$ cat src/rtl/nn_pixel_feeder.sv
// nn_pixel_feeder
//   Front end for NN_Controler. Accepts grayscale pixels from the host over
//   valid/ready and binarizes each one against THRESHOLD (pixel >= THRESHOLD
//   gives 1). It buffers one frame, streams it as a 1-bit burst to the
//   controller, completes the prediction handshake, and holds the digit for
//   the host until the host acknowledges it.
//
// Ports
//   masterClk, reset       : clock and synchronous active-high reset
//   pixelIn/Valid/Ready    : host pixel stream, raster order, index 0 first
//   readyForInputs         : controller can take a burst
//   inputsInbound          : high for exactly NUM_PIXELS cycles per burst
//   inputPixel             : binarized pixel i during burst cycle i
//   predictionReady/Out    : controller result and its strobe
//   predictionRecieved     : handshake acknowledge to the controller
//   resultValid/Digit      : latched digit offered to the host
//   resultAck              : host consumed the result
//   frameCount             : completed frames, wraps modulo 2^16
module nn_pixel_feeder #(
  parameter int NUM_PIXELS  = 784,
  parameter int PIXEL_WIDTH = 8,
  parameter int THRESHOLD   = 128,
  parameter int INDEX_WIDTH = 10
) (
  input  logic                   masterClk,
  input  logic                   reset,
  input  logic [PIXEL_WIDTH-1:0] pixelIn,
  input  logic                   pixelValid,
  output logic                   pixelReady,
  input  logic                   readyForInputs,
  output logic                   inputsInbound,
  output logic                   inputPixel,
  input  logic                   predictionReady,
  input  logic [3:0]             predictionOut,
  output logic                   predictionRecieved,
  output logic                   resultValid,
  output logic [3:0]             resultDigit,
  input  logic                   resultAck,
  output logic [15:0]            frameCount
);

  // Buffer address width; the low bits of the pixel counter address the buffer.
  localparam int BUF_IW = (NUM_PIXELS > 1) ? $clog2(NUM_PIXELS) : 1;
  localparam logic [INDEX_WIDTH-1:0] LAST_IDX = INDEX_WIDTH'(NUM_PIXELS - 1);
  localparam logic [PIXEL_WIDTH-1:0] THRESH   = PIXEL_WIDTH'(THRESHOLD);

  typedef enum logic [2:0] {
    LOAD, WAIT_NN, STREAM, WAIT_PRED, ACK, RESULT
  } state_t;

  state_t                 state;
  logic [NUM_PIXELS-1:0]  frameBuf;
  logic [INDEX_WIDTH-1:0] idx;
  logic [INDEX_WIDTH-1:0] nextIdx;

  assign nextIdx = idx + 1'b1;

  always_ff @(posedge masterClk) begin
    if (reset) begin
      state              <= LOAD;
      idx                <= '0;
      pixelReady         <= 1'b1;
      inputsInbound      <= 1'b0;
      inputPixel         <= 1'b0;
      predictionRecieved <= 1'b0;
      resultValid        <= 1'b0;
      resultDigit        <= 4'd0;
      frameCount         <= 16'd0;
    end else begin
      case (state)
        LOAD: begin
          // pixelReady is 1 throughout LOAD, so pixelValid alone is a transfer.
          if (pixelValid) begin
            frameBuf[idx[BUF_IW-1:0]] <= (pixelIn >= THRESH);
            if (idx == LAST_IDX) begin
              idx        <= '0;
              pixelReady <= 1'b0;
              state      <= WAIT_NN;
            end else begin
              idx <= nextIdx;
            end
          end
        end
        WAIT_NN: begin
          if (readyForInputs) begin
            inputsInbound <= 1'b1;
            inputPixel    <= frameBuf[0];
            idx           <= '0;
            state         <= STREAM;
          end
        end
        STREAM: begin
          // idx is the pixel currently on inputPixel; readyForInputs is not
          // consulted so the burst always runs to completion.
          if (idx == LAST_IDX) begin
            inputsInbound <= 1'b0;
            inputPixel    <= 1'b0;
            idx           <= '0;
            state         <= WAIT_PRED;
          end else begin
            inputPixel <= frameBuf[nextIdx[BUF_IW-1:0]];
            idx        <= nextIdx;
          end
        end
        WAIT_PRED: begin
          if (predictionReady) begin
            resultDigit        <= predictionOut;
            predictionRecieved <= 1'b1;
            state              <= ACK;
          end
        end
        ACK: begin
          if (!predictionReady) begin
            predictionRecieved <= 1'b0;
            resultValid        <= 1'b1;
            state              <= RESULT;
          end
        end
        RESULT: begin
          if (resultAck && resultValid) begin
            resultValid <= 1'b0;
            frameCount  <= frameCount + 16'd1;
            pixelReady  <= 1'b1;
            state       <= LOAD;
          end
        end
        default: state <= LOAD;
      endcase
    end
  end

endmodule

$ cat config.mk
export PLATFORM = asap7
export DESIGN_NAME = nn_pixel_feeder
export DESIGN_NICKNAME = d
export VERILOG_FILES = /design/src/rtl/nn_pixel_feeder.sv
export SDC_FILE = /design/constraint.sdc
export NUM_CORES = 1
export LEC_CHECK = 0
export BUFFER_PORTS_ARGS = -buffer_cell BUFx2_ASAP7_75t_R
export CORE_UTILIZATION = 50
export CORNER = WC
export CTS_BUF_LIST = BUFx4_ASAP7_75t_R
export DETAILED_ROUTE_END_ITERATION = 8
export PLACE_DENSITY = 0.74
export SLEW_MARGIN = 10
export SYNTH_ARGS = -nofsm -noshare
export SYNTH_HDL_FRONTEND = slang
export SYNTH_SLANG_ARGS = --single-unit
$ cat constraint.sdc
# times in ps, capacitances in fF
create_clock -name masterClk -period 930 [get_ports masterClk]
set_clock_uncertainty 15 [all_clocks]
set_input_delay 186 -clock masterClk [delete_from_list [all_inputs] [get_ports masterClk]]
set_output_delay 186 -clock masterClk [all_outputs]
set_load 0.5 [all_outputs]
$ cat asap7_excerpts/config.mk
# From asap7/config.mk (excerpt)
# The design's config.mk overrides what is set with ?=.
export DONT_USE_CELLS          = *x1p*_ASAP7* *xp*_ASAP7*
export DONT_USE_CELLS          += SDF* ICG*
export MIN_ROUTING_LAYER       ?= M2
export MIN_CLK_ROUTING_LAYER   ?= M4
export MAX_ROUTING_LAYER       ?= M7
$ cat asap7_excerpts/tech.lef
# From asap7/lef/asap7_tech_1x_201209.lef (excerpt)
LAYER M1
  TYPE ROUTING ;
  DIRECTION VERTICAL ;
  PITCH 0.036 ;
  WIDTH 0.018 ;
END M1
LAYER M2
  TYPE ROUTING ;
  DIRECTION HORIZONTAL ;
  WIDTH 0.018 ;
  PITCH 0.045 0.036 ;
END M2
LAYER M3
  TYPE ROUTING ;
  DIRECTION VERTICAL ;
  PITCH 0.036 ;
  WIDTH 0.018 ;
END M3
LAYER M4
  TYPE ROUTING ;
  DIRECTION HORIZONTAL ;
  PITCH 0.048 ;
  WIDTH 0.024 ;
END M4
LAYER M5
  TYPE ROUTING ;
  DIRECTION VERTICAL ;
  PITCH 0.048 ;
  WIDTH 0.024 ;
END M5
LAYER M6
  TYPE ROUTING ;
  DIRECTION HORIZONTAL ;
  PITCH 0.064 ;
  WIDTH 0.032 ;
END M6
LAYER M7
  TYPE ROUTING ;
  DIRECTION VERTICAL ;
  PITCH 0.064 ;
  WIDTH 0.032 ;
  TYPE ROUTING ;
  DIRECTION VERTICAL ;
END M7
# From asap7/lef/asap7sc7p5t_28_R_1x_220121a.lef (excerpt)
SITE asap7sc7p5t
  CLASS CORE ;
  SIZE 0.054 BY 0.270 ;
END asap7sc7p5t
$ cat asap7_excerpts/setRC.tcl
# From asap7/setRC.tcl (excerpt)
# Resistance in kohm and capacitance in fF, per um of wire. Final timing uses extracted values instead.
set_layer_rc -layer M2 -resistance 4.62311E-02 -capacitance 1.84542E-01
set_layer_rc -layer M3 -resistance 3.63251E-02 -capacitance 1.53955E-01
set_layer_rc -layer M4 -resistance 2.03083E-02 -capacitance 1.89434E-01
set_layer_rc -layer M5 -resistance 1.93005E-02 -capacitance 1.71593E-01
set_layer_rc -layer M6 -resistance 1.18619E-02 -capacitance 1.76146E-01
set_layer_rc -layer M7 -resistance 1.25311E-02 -capacitance 1.47030E-01
set_wire_rc -signal -resistance 3.23151E-02 -capacitance 1.73323E-01
set_wire_rc -clock -resistance 5.13971E-02 -capacitance 1.44549E-01
$ cat asap7_excerpts/cells.lib
/* Excerpt of the cell library that the flow read, with its values unchanged. It holds, for a
   selection of cell families, the type with the most total area after synthesis of the first run.
   It also covers part of the worst setup path after synthesis of the first run. Some of that path's
   arcs have their delay table, with only the index points near the path's slews and loads. Further
   tables are examples, with their first few index points only. Units and nominal conditions, the
   same in each file, are given once. Other cells, attributes and tables are omitted. */
/* asap7/lib/NLDM/asap7sc7p5t_AO_RVT_SS_nldm_211120.lib.gz */
library (asap7sc7p5t_AO_RVT_SS_nldm_211120) {
  delay_model : table_lookup;
  capacitive_load_unit (1,ff);
  leakage_power_unit : "1pW";
  time_unit : "1ps";
  voltage_unit : "1V";
  input_threshold_pct_fall : 50;
  input_threshold_pct_rise : 50;
  nom_temperature : 100;
  nom_voltage : 0.63;
  output_threshold_pct_fall : 50;
  output_threshold_pct_rise : 50;
  slew_lower_threshold_pct_fall : 10;
  slew_lower_threshold_pct_rise : 10;
  slew_upper_threshold_pct_fall : 90;
  slew_upper_threshold_pct_rise : 90;
  operating_conditions (PVT_0P63V_100C) {
    process : 1;
    temperature : 100;
    voltage : 0.63;
  }
  cell (AOI21x1_ASAP7_75t_R) {
    area : 0.11664;
    leakage_power () {
      value : 1808.77;
    }
    pin (Y) {
      direction : output;
      function : "(!A1 * !B) + (!A2 * !B)";
    }
    pin (A1) {
      direction : input;
      capacitance : 1.02945;
      rise_capacitance : 1.02081;
      fall_capacitance : 1.02945;
    }
    pin (A2) {
      direction : input;
      capacitance : 0.885352;
      rise_capacitance : 0.885352;
      fall_capacitance : 0.883103;
    }
    pin (B) {
      direction : input;
      capacitance : 1.06635;
      rise_capacitance : 1.06635;
      fall_capacitance : 1.06424;
    }
  }
}
/* asap7/lib/NLDM/asap7sc7p5t_INVBUF_RVT_SS_nldm_220122.lib.gz */
library (asap7sc7p5t_INVBUF_RVT_SS_nldm_211120) {
  lu_table_template (delay_template_7x7_x1) {
    variable_1 : input_net_transition;
    variable_2 : total_output_net_capacitance;
  }
  cell (BUFx2_ASAP7_75t_R) {
    area : 0.0729;
    leakage_power () {
      value : 1885.9;
    }
    pin (Y) {
      direction : output;
      function : "A";
    }
    pin (A) {
      direction : input;
      capacitance : 0.5065;
      rise_capacitance : 0.5065;
      fall_capacitance : 0.506375;
    }
  }
  cell (INVx1_ASAP7_75t_R) {
    area : 0.04374;
    pin (Y) {
      direction : output;
      function : "!A";
      timing () {
        related_pin : "A";
        timing_sense : negative_unate;
        timing_type : combinational;
        cell_fall (delay_template_7x7_x1) {
          index_1 ("5, 10");
          index_2 ("0.72, 1.44");
          values ( \
            "8.10077, 11.6397", \
            "10.0385, 13.475" \
          );
        }
      }
    }
    pin (A) {
      direction : input;
      capacitance : 0.578766;
      rise_capacitance : 0.578766;
      fall_capacitance : 0.578112;
    }
  }
}
/* asap7/lib/NLDM/asap7sc7p5t_SEQ_RVT_SS_nldm_220123.lib */
library (asap7sc7p5t_SEQ_RVT_SS_nldm_220123) {
  power_lut_template (passive_power_template_7x1) {
    variable_1 : input_transition_time;
  }
  cell (DFFHQNx1_ASAP7_75t_R) {
    area : 0.2916;
    leakage_power () {
      value : 3148.24;
    }
    pin (QN) {
      direction : output;
      function : "IQN";
    }
    pin (CLK) {
      direction : input;
      capacitance : 0.446638;
      rise_capacitance : 0.446567;
      fall_capacitance : 0.446638;
      internal_power () {
        when : "(!D * !QN)";
        fall_power (passive_power_template_7x1) {
          index_1 ("5, 10, 20");
          values ( \
            "0.451302, 0.449199, 0.445102" \
          );
        }
      }
    }
    pin (D) {
      direction : input;
      capacitance : 0.524726;
      rise_capacitance : 0.524726;
      fall_capacitance : 0.518657;
    }
    ff (IQN,IQNN) {
      clocked_on : "CLK";
      next_state : "!D";
    }
  }
}
/* asap7/lib/NLDM/asap7sc7p5t_SIMPLE_RVT_SS_nldm_211120.lib.gz */
library (asap7sc7p5t_SIMPLE_RVT_SS_nldm_211120) {
  lu_table_template (delay_template_7x7_x1) {
    variable_1 : input_net_transition;
    variable_2 : total_output_net_capacitance;
  }
  power_lut_template (power_template_7x7_x1) {
    variable_1 : input_transition_time;
    variable_2 : total_output_net_capacitance;
  }
  cell (AND3x1_ASAP7_75t_R) {
    area : 0.08748;
    leakage_power () {
      value : 1507.8;
    }
    pin (Y) {
      direction : output;
      function : "(A * B * C)";
      timing () {
        related_pin : "C";
        timing_sense : positive_unate;
        timing_type : combinational;
        cell_rise (delay_template_7x7_x1) {
          index_1 ("20, 40");
          index_2 ("0.72, 1.44");
          values ( \
            "37.4584, 43.3285", \
            "41.2338, 47.1267" \
          );
        }
      }
      internal_power () {
        related_pin : "C";
        rise_power (power_template_7x7_x1) {
          index_1 ("5, 10, 20");
          index_2 ("0.72, 1.44");
          values ( \
            "0.080771, 0.0837725", \
            "0.0788434, 0.0817782", \
            "0.0761583, 0.0789073" \
          );
        }
      }
    }
    pin (A) {
      direction : input;
      capacitance : 0.548668;
      rise_capacitance : 0.547046;
      fall_capacitance : 0.548668;
    }
    pin (B) {
      direction : input;
      capacitance : 0.511133;
      rise_capacitance : 0.511133;
      fall_capacitance : 0.501984;
    }
    pin (C) {
      direction : input;
      capacitance : 0.510343;
      rise_capacitance : 0.510343;
      fall_capacitance : 0.499426;
    }
  }
  cell (NAND2x1_ASAP7_75t_R) {
    area : 0.08748;
    pin (Y) {
      direction : output;
      function : "(!A) + (!B)";
      timing () {
        related_pin : "B";
        timing_sense : negative_unate;
        timing_type : combinational;
        cell_rise (delay_template_7x7_x1) {
          index_1 ("20, 40, 80");
          index_2 ("0.72, 1.44");
          values ( \
            "17.548, 22.3197", \
            "23.1055, 29.3877", \
            "30.7731, 39.3122" \
          );
        }
      }
    }
    pin (A) {
      direction : input;
      capacitance : 0.924899;
      rise_capacitance : 0.924899;
      fall_capacitance : 0.89242;
    }
    pin (B) {
      direction : input;
      capacitance : 0.924444;
      rise_capacitance : 0.924352;
      fall_capacitance : 0.924444;
    }
  }
  cell (OR2x2_ASAP7_75t_R) {
    area : 0.08748;
    leakage_power () {
      value : 1874.86;
    }
    pin (Y) {
      direction : output;
      function : "(A) + (B)";
      timing () {
        related_pin : "B";
        timing_sense : positive_unate;
        timing_type : combinational;
        cell_fall (delay_template_7x7_x1) {
          index_1 ("10, 20, 40");
          index_2 ("1.44, 2.88, 5.76");
          values ( \
            "35.9717, 41.1937, 49.8034", \
            "38.7949, 44.0292, 52.6406", \
            "45.0362, 50.2291, 58.7949" \
          );
        }
      }
    }
    pin (A) {
      direction : input;
      capacitance : 0.473034;
      rise_capacitance : 0.464643;
      fall_capacitance : 0.473034;
    }
    pin (B) {
      direction : input;
      capacitance : 0.486821;
      rise_capacitance : 0.486821;
      fall_capacitance : 0.485815;
    }
  }
  cell (OR3x1_ASAP7_75t_R) {
    area : 0.08748;
    pin (Y) {
      direction : output;
      function : "(A) + (B) + (C)";
      timing () {
        related_pin : "C";
        timing_sense : positive_unate;
        timing_type : combinational;
        cell_fall (delay_template_7x7_x1) {
          index_1 ("20, 40, 80");
          index_2 ("0.72, 1.44, 2.88, 5.76, 11.52");
          values ( \
            "46.2898, 51.8108, 60.8392, 76.32, 104.954", \
            "49.9615, 55.4759, 64.4735, 79.9924, 108.598", \
            "55.8616, 61.5917, 70.8082, 86.4769, 115.17" \
          );
        }
      }
    }
    pin (A) {
      direction : input;
      capacitance : 0.549179;
      rise_capacitance : 0.549179;
      fall_capacitance : 0.548439;
    }
    pin (B) {
      direction : input;
      capacitance : 0.510903;
      rise_capacitance : 0.504309;
      fall_capacitance : 0.510903;
    }
    pin (C) {
      direction : input;
      capacitance : 0.511424;
      rise_capacitance : 0.50249;
      fall_capacitance : 0.511424;
    }
  }
  cell (OR5x1_ASAP7_75t_R) {
    area : 0.11664;
    pin (Y) {
      direction : output;
      function : "(A) + (B) + (C) + (D) + (E)";
      timing () {
        related_pin : "E";
        timing_sense : positive_unate;
        timing_type : combinational;
        cell_fall (delay_template_7x7_x1) {
          index_1 ("5, 10");
          index_2 ("1.44, 2.88");
          values ( \
            "77.7301, 88.9244", \
            "78.8959, 90.0949" \
          );
        }
      }
    }
    pin (A) {
      direction : input;
      capacitance : 0.483058;
      rise_capacitance : 0.483058;
      fall_capacitance : 0.480976;
    }
    pin (B) {
      direction : input;
      capacitance : 0.434739;
      rise_capacitance : 0.428503;
      fall_capacitance : 0.434739;
    }
    pin (C) {
      direction : input;
      capacitance : 0.433194;
      rise_capacitance : 0.425076;
      fall_capacitance : 0.433194;
    }
    pin (D) {
      direction : input;
      capacitance : 0.434474;
      rise_capacitance : 0.424912;
      fall_capacitance : 0.434474;
    }
    pin (E) {
      direction : input;
      capacitance : 0.47167;
      rise_capacitance : 0.461119;
      fall_capacitance : 0.47167;
    }
  }
}
Cells and area after synthesis of the first run, for the excerpt's cell types --
Cells by type:
- DFFHQNx1 | number 822, area 239.695 um2
- AND3x1 | number 800, area 69.984 um2
- AOI21x1 | number 497, area 57.970 um2
- OR2x2 | number 507, area 44.352 um2
- BUFx2 | number 565, area 41.188 um2
- NAND2x1 | number 457, area 39.978 um2
- OR3x1 | number 154, area 13.472 um2
- INVx1 | number 260, area 11.372 um2
- OR5x1 | number 10, area 1.166 um2
- other types (25) | number 1348, area 132.926 um2
- all cells | number 5420, area 652.105 um2

Cell delays on the worst setup path before layout of the first run --
OpenSTA, ideal clock, no wires.
Start of the path: path kind input to register, input arrival 186.0 ps
Arcs:
- INVx1 | arc A to Y, transitions rise to fall, input slew 0.0 ps, load capacitance 0.47 fF, arc delay 4.9 ps, arrival at the output 190.9 ps
- OR5x1 | arc E to Y, transitions fall to fall, input slew 6.5 ps, load capacitance 2.28 fF, arc delay 84.6 ps, arrival at the output 275.5 ps
- OR3x1 | arc C to Y, transitions fall to fall, input slew 43.1 ps, load capacitance 2.66 fF, arc delay 63.6 ps, arrival at the output 339.1 ps
- OR3x1 | arc C to Y, transitions fall to fall, input slew 38.2 ps, load capacitance 3.95 fF, arc delay 69.9 ps, arrival at the output 409.1 ps
- OR3x1 | arc C to Y, transitions fall to fall, input slew 50.5 ps, load capacitance 1.91 fF, arc delay 60.0 ps, arrival at the output 469.1 ps
- OR2x2 | arc B to Y, transitions fall to fall, input slew 31.4 ps, load capacitance 3.17 fF, arc delay 48.4 ps, arrival at the output 517.5 ps
- OR3x1 | arc C to Y, transitions fall to fall, input slew 26.7 ps, load capacitance 2.41 fF, arc delay 59.1 ps, arrival at the output 576.6 ps
- OR3x1 | arc C to Y, transitions fall to fall, input slew 36.1 ps, load capacitance 1.43 fF, arc delay 54.7 ps, arrival at the output 631.3 ps
- NAND2x1 | arc B to Y, transitions fall to rise, input slew 26.8 ps, load capacitance 0.51 fF, arc delay 17.9 ps, arrival at the output 649.2 ps
- AND3x1 | arc C to Y, transitions rise to rise, input slew 26.5 ps, load capacitance 0.52 fF, arc delay 37.1 ps, arrival at the output 686.3 ps
At the end point: data arrival time 686.3 ps, data required time 885.4 ps, path slack 199.2 ps

==> results of run 1 <==
-- power groups by stage --
stage	Combinational [W]	Clock, W	Sequential, W
after detailed placement	0.000283	0	0.000868
after floorplan	0.000248	0	0.000865
final	0.000288	0.000647	0.000839
after global placement	0.000283	0	0.000868
after global routing	0.000296	0.000681	0.000839
after CTS	0.000284	0.000647	0.000839
-- cells by family after synthesis --
logic type	Yosys count	share of synthesized area
AOI/OAI and AO/OA	1394	0.2285
xor gates and xnor gates	15	0.003711
buffers and inverters	834	0.08176
DFF	822	0.3676
and+or+nand+nor	2355	0.3185
-- path summary, 6_finish.rpt --
check / end / slack (ps) / cells after the start
max: inputPixel$_SDFFE_PP0P_ / 100 / 10
min: resultDigit[0]$_SDFFE_PP0P_ / 29 / 2
max reg2reg: inputPixel$_SDFFE_PP0P_ / 100 / 10
min reg2reg: frameBuf[351]$_DFFE_PP_ / 80 / 2
-- final cells by class --
cell class	count	area [um^2]	share of cell area
flip-flops and latches	822	239.8	0.3626
repair buffers	177	16.85	0.02549
inverters	261	11.56	0.01748
well taps	333	9.710	0.01468
multi-input cells	3764	359.1	0.5430
clock buffers	226	23.07	0.03488
clock inverters	21	1.283	0.001940
-- flip-flops by register name (all words and copies together) (netlist names) --
register and count:
state 3, frameCount 16, frameBuf 784, inputPixel 1, inputsInbound 1, resultValid 1, predictionRecieved 1, idx 10
resultDigit 4, pixelReady 1
-- cell usage after synthesis, drive strengths merged --
master    n
OR3     154
OR4      19
AO21    502
NAND2   457
NOR3      2
AO32     86
AND3    800
AO221     5
OA33      9
OA31      1
DFFHQN  822
AO33      9
OR2     507
INV     261
NOR2    102
OA21     39
AND2    262
OAI21    11
BUF     573
AO31      1
AND5      8
AO22      2
OA211   219
OAI22     4
NAND3     4
AOI221    1
AND4     30
XNOR2    15
AOI211    8
OR5      10
AOI21   497
-- metrics by stage --
stage                     total power, W  instance area [um^2]
after floorplan                 0.001113                 652.1
after detailed placement        0.001152                 636.7
final                           0.001774                 661.3
after global placement          0.001151                 636.7
after CTS                       0.001770                 661.1
after global routing            0.001816                 661.3
-- worst register-to-register path: stages (launching register included) --
cell	delay [ps]
DFFHQNx3	140
BUFx2	103
NOR3x1	76
AO32x1	102
AND2x2	76
AO33x2	83
OR4x1	62
OA21x2	38
AO32x1	57
AO21x1	41
OA31x2	37
-- routing by layer --
| layer | wire length [um] | vias to the layer above | track usage |
|---|---|---|---|
| M1 | - | 18010 | - |
| M2 | 5623 | 26140 | 0.3031 |
| M3 | 7303 | 3509 | 0.2452 |
| M4 | 2072 | 311 | 0.02943 |
| M5 | 313 | 6 | 0.02228 |
| M6 | 7 | 4 | 0.0003839 |
| M7 | 13 | - | 0.0009950 |
==> results.yml, run 1 <==
floorplanning:
  coreArea_mm2: 0.001295
  io_pins: 43
  die_w_um: 38.11
  rows: 133
  die_area_mm2: 0.001453
  die_h_um: 38.11
  start_util: 0.5034
pwr:
  ir_worst_vdd_mv: 1.127
  switching_share: 0.2652
  p_clk_frac: 0.365
  p_comb_frac: 0.162
  power.switching_w: 0.0004704
  seqPwrFrac: 0.473
  p_per_area_mw_per_mm2: 2683
  p_int_w: 0.001295
  total_leakage_power_nw: 8791
yosys:
  ys_seq_area_frac: 0.3676
  ys_types: 34
  mappedNetlistArea_um2: 652.1
  synth_area_leader_cell: "DFFHQNx1"
  synthTopCellsByArea: "DFFHQNx1, AND3x1, AOI21x1, OR2x2, AO21x1"
  synth_top_area_frac: 0.3676
  synth.yosys.warnings: 1
  synthCells: 5420
  synth-seq-cells: 822
  synth.net_count: 5438
  synth_area_per_cell_um2: 0.1203
cts:
  clk_latency_ps: 190
  post-cts-setup-buffer-count: 0
  cts.root.buffer_cell: "BUFx4"
  path_clk_slew_ps: 28
  tritoncts: "built"
  hold_buffers: 0
  cts_buffers: 148
  ctsLongestPathBuffers: 3
  cts_resized: 0
  h-tree-depth: 4
  numClockSinks: 822
run_status:
  status: "complete, no violations"
worst_setup_path:
  r2r_start: "idx[2]$_SDFFE_PP0P_"
  critical_path_buf_inv_count: 1
  crit_path_end_kind: "flip-flop"
  start_kind: "flip-flop"
  cp.required_ps: 1105
  cp-startpoint: "idx[2]$_SDFFE_PP0P_"
  crit_family: "compound AO/OA/AOI/OAI gates"
  cpMaxStageDelayCell: "DFFHQNx3"
  critPathArrivalTime_ps: 1005
  critPathMostFrequentCell: "AO32x1"
  crit_fanout: 20
  critPathMaxStageDelay_ps: 140
  path_class: "flip-flop to flip-flop"
  crit_path_cell_trace: "BUFx2, NOR3x1, AO32x1, AND2x2, AO33x2, OR4x1, OA21x2, AO32x1, AO21x1, OA31x2"
finish:
  fin_cells: 5604
  nNetsFinal: 5192
  diodes: 0
  area_growth_pct: 1.418
  final_cell_mix: "DFFHQNx1, AND3x1, OR2x2"
  nFillCells: 6441
  layout_commonest_cell: "DFFHQNx1"
  drive_above_1_share: 0.2831
  final_core_util: 0.5106
placement:
  dp.cells: 5355
  port_buffers: 35
  gp_congestion: 0.5855
  dp_slack_ps: 128.6
  dp_hpwl_mm: 9.054
timing:
  worst_slack_ps: 99.81
  tightest_slew_ps: 290.9
  drv_slew: 0
  fin_crit_ps: 830.2
  fmax_mhz: 1205
  fin_hold_ws_ps: 29.07
  rsz0062_at_grt: "no"
  maxSlewHeadroom: 0.09104
  period_share: 0.8927
  setup_viol: 0
  tns_ps: 0
  hold_violations: 0
global_route:
  grt.overflow.total: 0
  grt_max_degree: 106
  track_usage: 0.1232
  grt_first_pass_wirelength_mm: 22.67
  grt_pass1_vias: 40420
routing:
  post_drt_wl_per_cell_um: 2.736
  dr.first_iter.drc_count: 1285
  dr.pass1.iters: 4
  routed-via-count: 47980
  drc_errors: 0
  wl_mm: 15.33
  ant_nets: 0
  avgViaCountPerCell: 8.562
run:
  cap_violations: 0
hold_path:
  hold_class: "primary input to flip-flop"
  hold_start: "predictionOut[0]"
Note: power is estimated with default switching activity, not from simulation.
==> run 2, diff against run 1 <==
--- a/config.mk
+++ b/config.mk
@@ -6,11 +6,13 @@
 export NUM_CORES = 1
 export LEC_CHECK = 0
 export BUFFER_PORTS_ARGS = -buffer_cell BUFx2_ASAP7_75t_R
+export CELL_PAD_IN_SITES_DETAIL_PLACEMENT = 0
+export CELL_PAD_IN_SITES_GLOBAL_PLACEMENT = 1
 export CORE_UTILIZATION = 50
 export CORNER = WC
 export CTS_BUF_LIST = BUFx4_ASAP7_75t_R
 export DETAILED_ROUTE_END_ITERATION = 8
-export PLACE_DENSITY = 0.74
+export PLACE_DENSITY_LB_ADDON = 0.1
 export SLEW_MARGIN = 10
 export SYNTH_ARGS = -nofsm -noshare
 export SYNTH_HDL_FRONTEND = slang
==> constraint.sdc (replaced) <==
# times in ps, capacitances in fF
create_clock -name masterClk -period 820 [get_ports masterClk]
set_clock_uncertainty 15 [all_clocks]
set_input_delay 164 -clock masterClk [delete_from_list [all_inputs] [get_ports masterClk]]
set_output_delay 164 -clock masterClk [all_outputs]
set_load 0.5 [all_outputs]
==> run 2 against run 1 <==
Clock-buffer cell count rose by 18. Non-clock buffer count rose by 66. Maximum frequency increased by 8.7%. Via count fell by 0.33%. Critical path type unchanged. Worst setup slack got worse by 44 ps. Critical path depth shrank 1. Clock power up 21%. Cell count increased by 1.7%. First-iteration DRC count fell by 18%. Combinational power is 18% higher.
==> results.yml, run 2 (synthesis gave the netlist of run 1 again) <==
worst_setup_path:
  start_kind: "flip-flop"
  critPathArrivalTime_ps: 924
  path_class: "flip-flop to flip-flop"
  ff2ff_setup_slack_ps: 56
  crit_fanout: 11
  critPathMaxStageDelay_ps: 144
  cpMaxStageDelayCell: "DFFHQNx3"
  crit_path_cell_trace: "OR4x1, AO32x1, AND2x2, AO33x2, OR4x1, OA21x2, AO32x1, AO21x1, OA31x2"
  cp.required_ps: 981
  crit_path_end_kind: "flip-flop"
cts:
  tritoncts: "built"
  cts_buffers: 156
  clk_latency_ps: 189
  h-tree-depth: 4
  numClockSinks: 822
  ctsLongestPathBuffers: 3
  path_clk_slew_ps: 27
  cts.root.buffer_cell: "BUFx4"
finish:
  largest_reg_flops: 784
  diodes: 0
  nNetsFinal: 5266
  final_area_um2: 670.1
  drive_above_1_share: 0.2959
  final_cell_mix: "DFFHQNx1, AND3x1, OR2x2"
  layout_commonest_cell: "DFFHQNx1"
  area_growth_pct: 2.757
routing:
  highest_layer: "M6"
  drc_errors: 0
  ant_nets: 0
  avgViaCountPerCell: 8.390
  routed-via-count: 47820
  wl_mm: 16.68
  dr.first_iter.drc_count: 1060
  dr.pass1.iters: 5
  m3WireLength_mm: 8.091
  m2Wirelength_mm: 6.801
  post_drt_wl_per_cell_um: 2.926
  route.m4.wl_mm: 1.461
run:
  cap_violations: 0
global_route:
  grt.overflow.total: 0
  grt_first_pass_wirelength_mm: 24.26
  grt_max_degree: 88
  grt_pass1_vias: 40420
  track_usage: 0.1345
floorplanning:
  die_h_um: 38.11
  rows: 133
  io_pins: 43
  start_util: 0.5034
  die_w_um: 38.11
  coreArea_mm2: 0.001295
  die_area_mm2: 0.001453
pwr:
  p_per_area_mw_per_mm2: 3092
  ir_worst_vdd_mv: 1.271
  total_leakage_power_nw: 9005
timing:
  worst_slack_ps: 56.18
  hold_violations: 0
  drv_slew: 0
  tightest_slew_ps: 278.0
  setup_viol: 0
  tns_ps: 0
  fin_crit_ps: 763.8
  maxSlewHeadroom: 0.1314
  rsz0062_at_grt: "no"
  period_share: 0.9315
  fmax_mhz: 1309
placement:
  post_dp_cell_area_um2: 642.9
  dp_slack_ps: 73.75
  dp_hpwl_mm: 10.20
  port_buffers: 35
  gp_congestion: 0.5923
hold_path:
  hold_class: "primary input to flip-flop"
run_status:
  status: "complete, no violations"
-- run 2: cell types whose count changed in the layout (fill, tap and decap cells not counted) --
cell	change
BUFx4	+18
BUFx3	+7
BUFx5	-10
BUFx2	+45
INVx3	-2
INVx2	+14
BUFx6f	+24
-- run 2: timing repair --
item                                   CTS  global route
resized for setup                        0             0
setup buffers                            0             0
hold buffers                             5             0
endpoints found under the hold margin    5             0
-- run 2: power by group --
| group | internal (W) | leakage, nW | switching (W) |
|---|---|---|---|
| Clock | 0.000420 | 427 | 0.000360 |
| Sequential | 0.000942 | 2550 | 0.00000634 |
| Combinational | 0.000143 | 6030 | 0.000191 |
-- run 2: critical path, delay by kind of cell (launching register included) --
family          cells  cell delay, ps
simple gates        3             234
compound gates      6             350
flops               1             144
-- run 2: final timing paths --
| kind | cells past startpoint | endpoint | start |
|---|---|---|---|
| min reg2reg | 2 | frameBuf[345]$_DFFE_PP_ | frameBuf[345]$_DFFE_PP_ |
| max reg2reg | 9 | inputPixel$_SDFFE_PP0P_ | idx[2]$_SDFFE_PP0P_ |
| max | 9 | inputPixel$_SDFFE_PP0P_ | idx[2]$_SDFFE_PP0P_ |
| min | 4 | resultValid$_SDFFE_PP0P_ | predictionReady |
-- run 2: area by class of cell --
| class | instances | area [um^2] |
|---|---|---|
| flip-flops and latches | 822 | 239.8 |
| fillers | 6974 | 625.3 |
| repair buffers | 243 | 23.08 |
| clock buffers | 244 | 24.90 |
| well taps | 333 | 9.710 |
| multi-input cells | 3764 | 359.1 |
| clock inverters | 33 | 1.954 |
| inverters | 261 | 11.56 |
-- run 2: routing by layer --
metal / vias to the layer above / track usage
M1: 18180 / -
M2: 26850 / 0.3313
M3: 2483 / 0.2715
M4: 308 / 0.02988
M5: 7 / 0.02217
M6: 0 / 0
M7: - / 0
-- run 2: metrics by stage --
step           power, W  cells  hold WS [ps]    util
6_report       0.002072   5700         34.85  0.5173
5_1_grt        0.002130   5700         6.442  0.5173
4_1_cts        0.002076   5700         13.95  0.5173
3_5_place_dp   0.001323   5418         78.54  0.4963
3_3_place_gp   0.001322   5418         78.22  0.4963
2_1_floorplan  0.001261   5420         75.61       -
==> run 3, diff against run 2 <==
--- a/config.mk
+++ b/config.mk
@@ -5,13 +5,13 @@
 export SDC_FILE = /design/constraint.sdc
 export NUM_CORES = 1
 export LEC_CHECK = 0
-export BUFFER_PORTS_ARGS = -buffer_cell BUFx2_ASAP7_75t_R
 export CELL_PAD_IN_SITES_DETAIL_PLACEMENT = 0
 export CELL_PAD_IN_SITES_GLOBAL_PLACEMENT = 1
 export CORE_UTILIZATION = 50
 export CORNER = WC
 export CTS_BUF_LIST = BUFx4_ASAP7_75t_R
 export DETAILED_ROUTE_END_ITERATION = 8
+export DONT_BUFFER_PORTS = 1
 export PLACE_DENSITY_LB_ADDON = 0.1
 export SLEW_MARGIN = 10
 export SYNTH_ARGS = -nofsm -noshare
==> run 3 against run 2 <==
Total power fell by 0.95%. Hold slack got worse by 6.8 ps. Sequential power barely moved. Non-clock buffer count fell by 12. Sequential cell count did not move. Utilization fell by 0.13 points. Register-to-register slack got worse by 15 ps. Wire length rose by 0.81%. Global-route usage rose by 0.12 points. Largest power group unchanged.
==> results.yml, run 3 (synthesis gave the netlist of run 1 again) <==
run_status:
  status: "complete, no violations"
cts:
  path_clk_slew_ps: 26
  numClockSinks: 822
  cts.root.buffer_cell: "BUFx4"
  ctsLongestPathBuffers: 3
  h-tree-depth: 4
  post-cts-setup-buffer-count: 0
  tritoncts: "built"
  clk_latency_ps: 188
  cts_buffers: 155
routing:
  drc_errors: 0
  post_drt_wl_per_cell_um: 2.967
  dr.pass1.iters: 4
  routed-via-count: 48150
  dr.first_iter.drc_count: 1170
  wl_mm: 16.81
  avgViaCountPerCell: 8.497
  ant_nets: 0
finish:
  nFillCells: 6889
  diodes: 0
  largest_reg_flops: 784
  final_cell_mix: "DFFHQNx1, AND3x1, OR2x2"
  drive_above_1_share: 0.2915
  area_growth_pct: 2.504
  layout_commonest_cell: "DFFHQNx1"
  nNetsFinal: 5253
floorplanning:
  coreArea_mm2: 0.001295
  die_w_um: 38.11
  rows: 133
  start_util: 0.5034
  die_h_um: 38.11
  die_area_mm2: 0.001453
  io_pins: 43
timing:
  hold_violations: 0
  fin_crit_ps: 779.0
  period_share: 0.9500
  maxSlewHeadroom: 0.1750
  tns_ps: 0
  drv_slew: 0
  setup_viol: 0
  tightest_slew_ps: 264.0
  fmax_mhz: 1284
  rsz0062_at_grt: "no"
worst_setup_path:
  crit_fanout: 85
  path_class: "flip-flop to flip-flop"
  cp.required_ps: 988
  critPathArrivalTime_ps: 947
  start_kind: "flip-flop"
  crit_path_end_kind: "flip-flop"
hold_path:
  hold_class: "primary input to flip-flop"
global_route:
  grt.overflow.total: 0
  grt_first_pass_wirelength_mm: 24.45
  track_usage: 0.1358
  grt_max_degree: 90
  grt_pass1_vias: 40580
pwr:
  ir_worst_vdd_mv: 1.416
  total_leakage_power_nw: 8999
  p_per_area_mw_per_mm2: 3070
  power_w: 0.002052
placement:
  dp_hpwl_mm: 10.37
  port_buffers: 0
  gp_congestion: 0.5869
run:
  cap_violations: 0
run 3: worst paths after layout:
check | startpoint | end | slack [ps] | depth (start not counted)
hold / removal | resultAck | frameCount[0]$_SDFFE_PP0P_ | 28 | 4
setup reg to reg | idx[1]$_SDFFE_PP0P_ | inputPixel$_SDFFE_PP0P_ | 41 | 10
setup / recovery | idx[1]$_SDFFE_PP0P_ | inputPixel$_SDFFE_PP0P_ | 41 | 10
hold reg to reg | frameBuf[344]$_DFFE_PP_ | frameBuf[344]$_DFFE_PP_ | 79 | 2
run 3: power breakdown:
part / total, W / internal (W) / leakage (nW) / switching, W
combinational: 0.000341 / 0.000146 / 6040 / 0.000189
clock: 0.000759 / 0.000409 / 408 / 0.000350
sequential: 0.000952 / 0.000942 / 2550 / 0.00000664
total: 0.00205 / 0.00150 / 9000 / 0.000546
run 3: what timing repair did:
item                                   in CTS  in global routing
endpoints found under the hold margin      15                  9
gates resized for setup                     0                  0
hold buffers                               13                  3
run 3: metrics by stage:
step                      instance area, um^2  hold slack (ps)  std cells    util  worst slack, ps
after floorplan                         652.1            75.61       5420       -            111.2
after global placement                  641.8            78.46       5395  0.4955            49.38
after detailed placement                641.8            77.75       5395  0.4955            50.61
after CTS                               668.2           0.5722       5664  0.5159            51.37
after global routing                    668.4            2.494       5667  0.5160            20.49
final                                   668.4            28.07       5667  0.5160            40.98
run 3: layer usage:
layer,wire length (um),track usage,vias up
M1,-,-,18130
M2,6850,0.3337,27210
M3,8226,0.2773,2528
M4,1437,0.02808,284
M5,296,0.02066,0
M6,0,0,0
M7,0,0,-
run 3: worst max-delay path, stage by stage (launching register included):
cell	delay, ps
DFFHQNx3	126
BUFx6f	69
BUFx6f	99
NAND2x1	30
OA211x2	61
OR3x1	51
AO33x2	73
OR4x1	74
AND3x1	31
OA211x2	48
OA31x2	38
run 3: layout make-up:
cell class              count  area [um^2]  share of cell area
inverters                 261        11.56             0.01730
clock buffers             240        24.49             0.03664
well taps                 333        9.710             0.01453
repair buffers            231        22.83             0.03416
multi-input cells        3764        359.1              0.5372
flip-flops and latches    822        239.8              0.3587
clock inverters            16       0.9623            0.001440
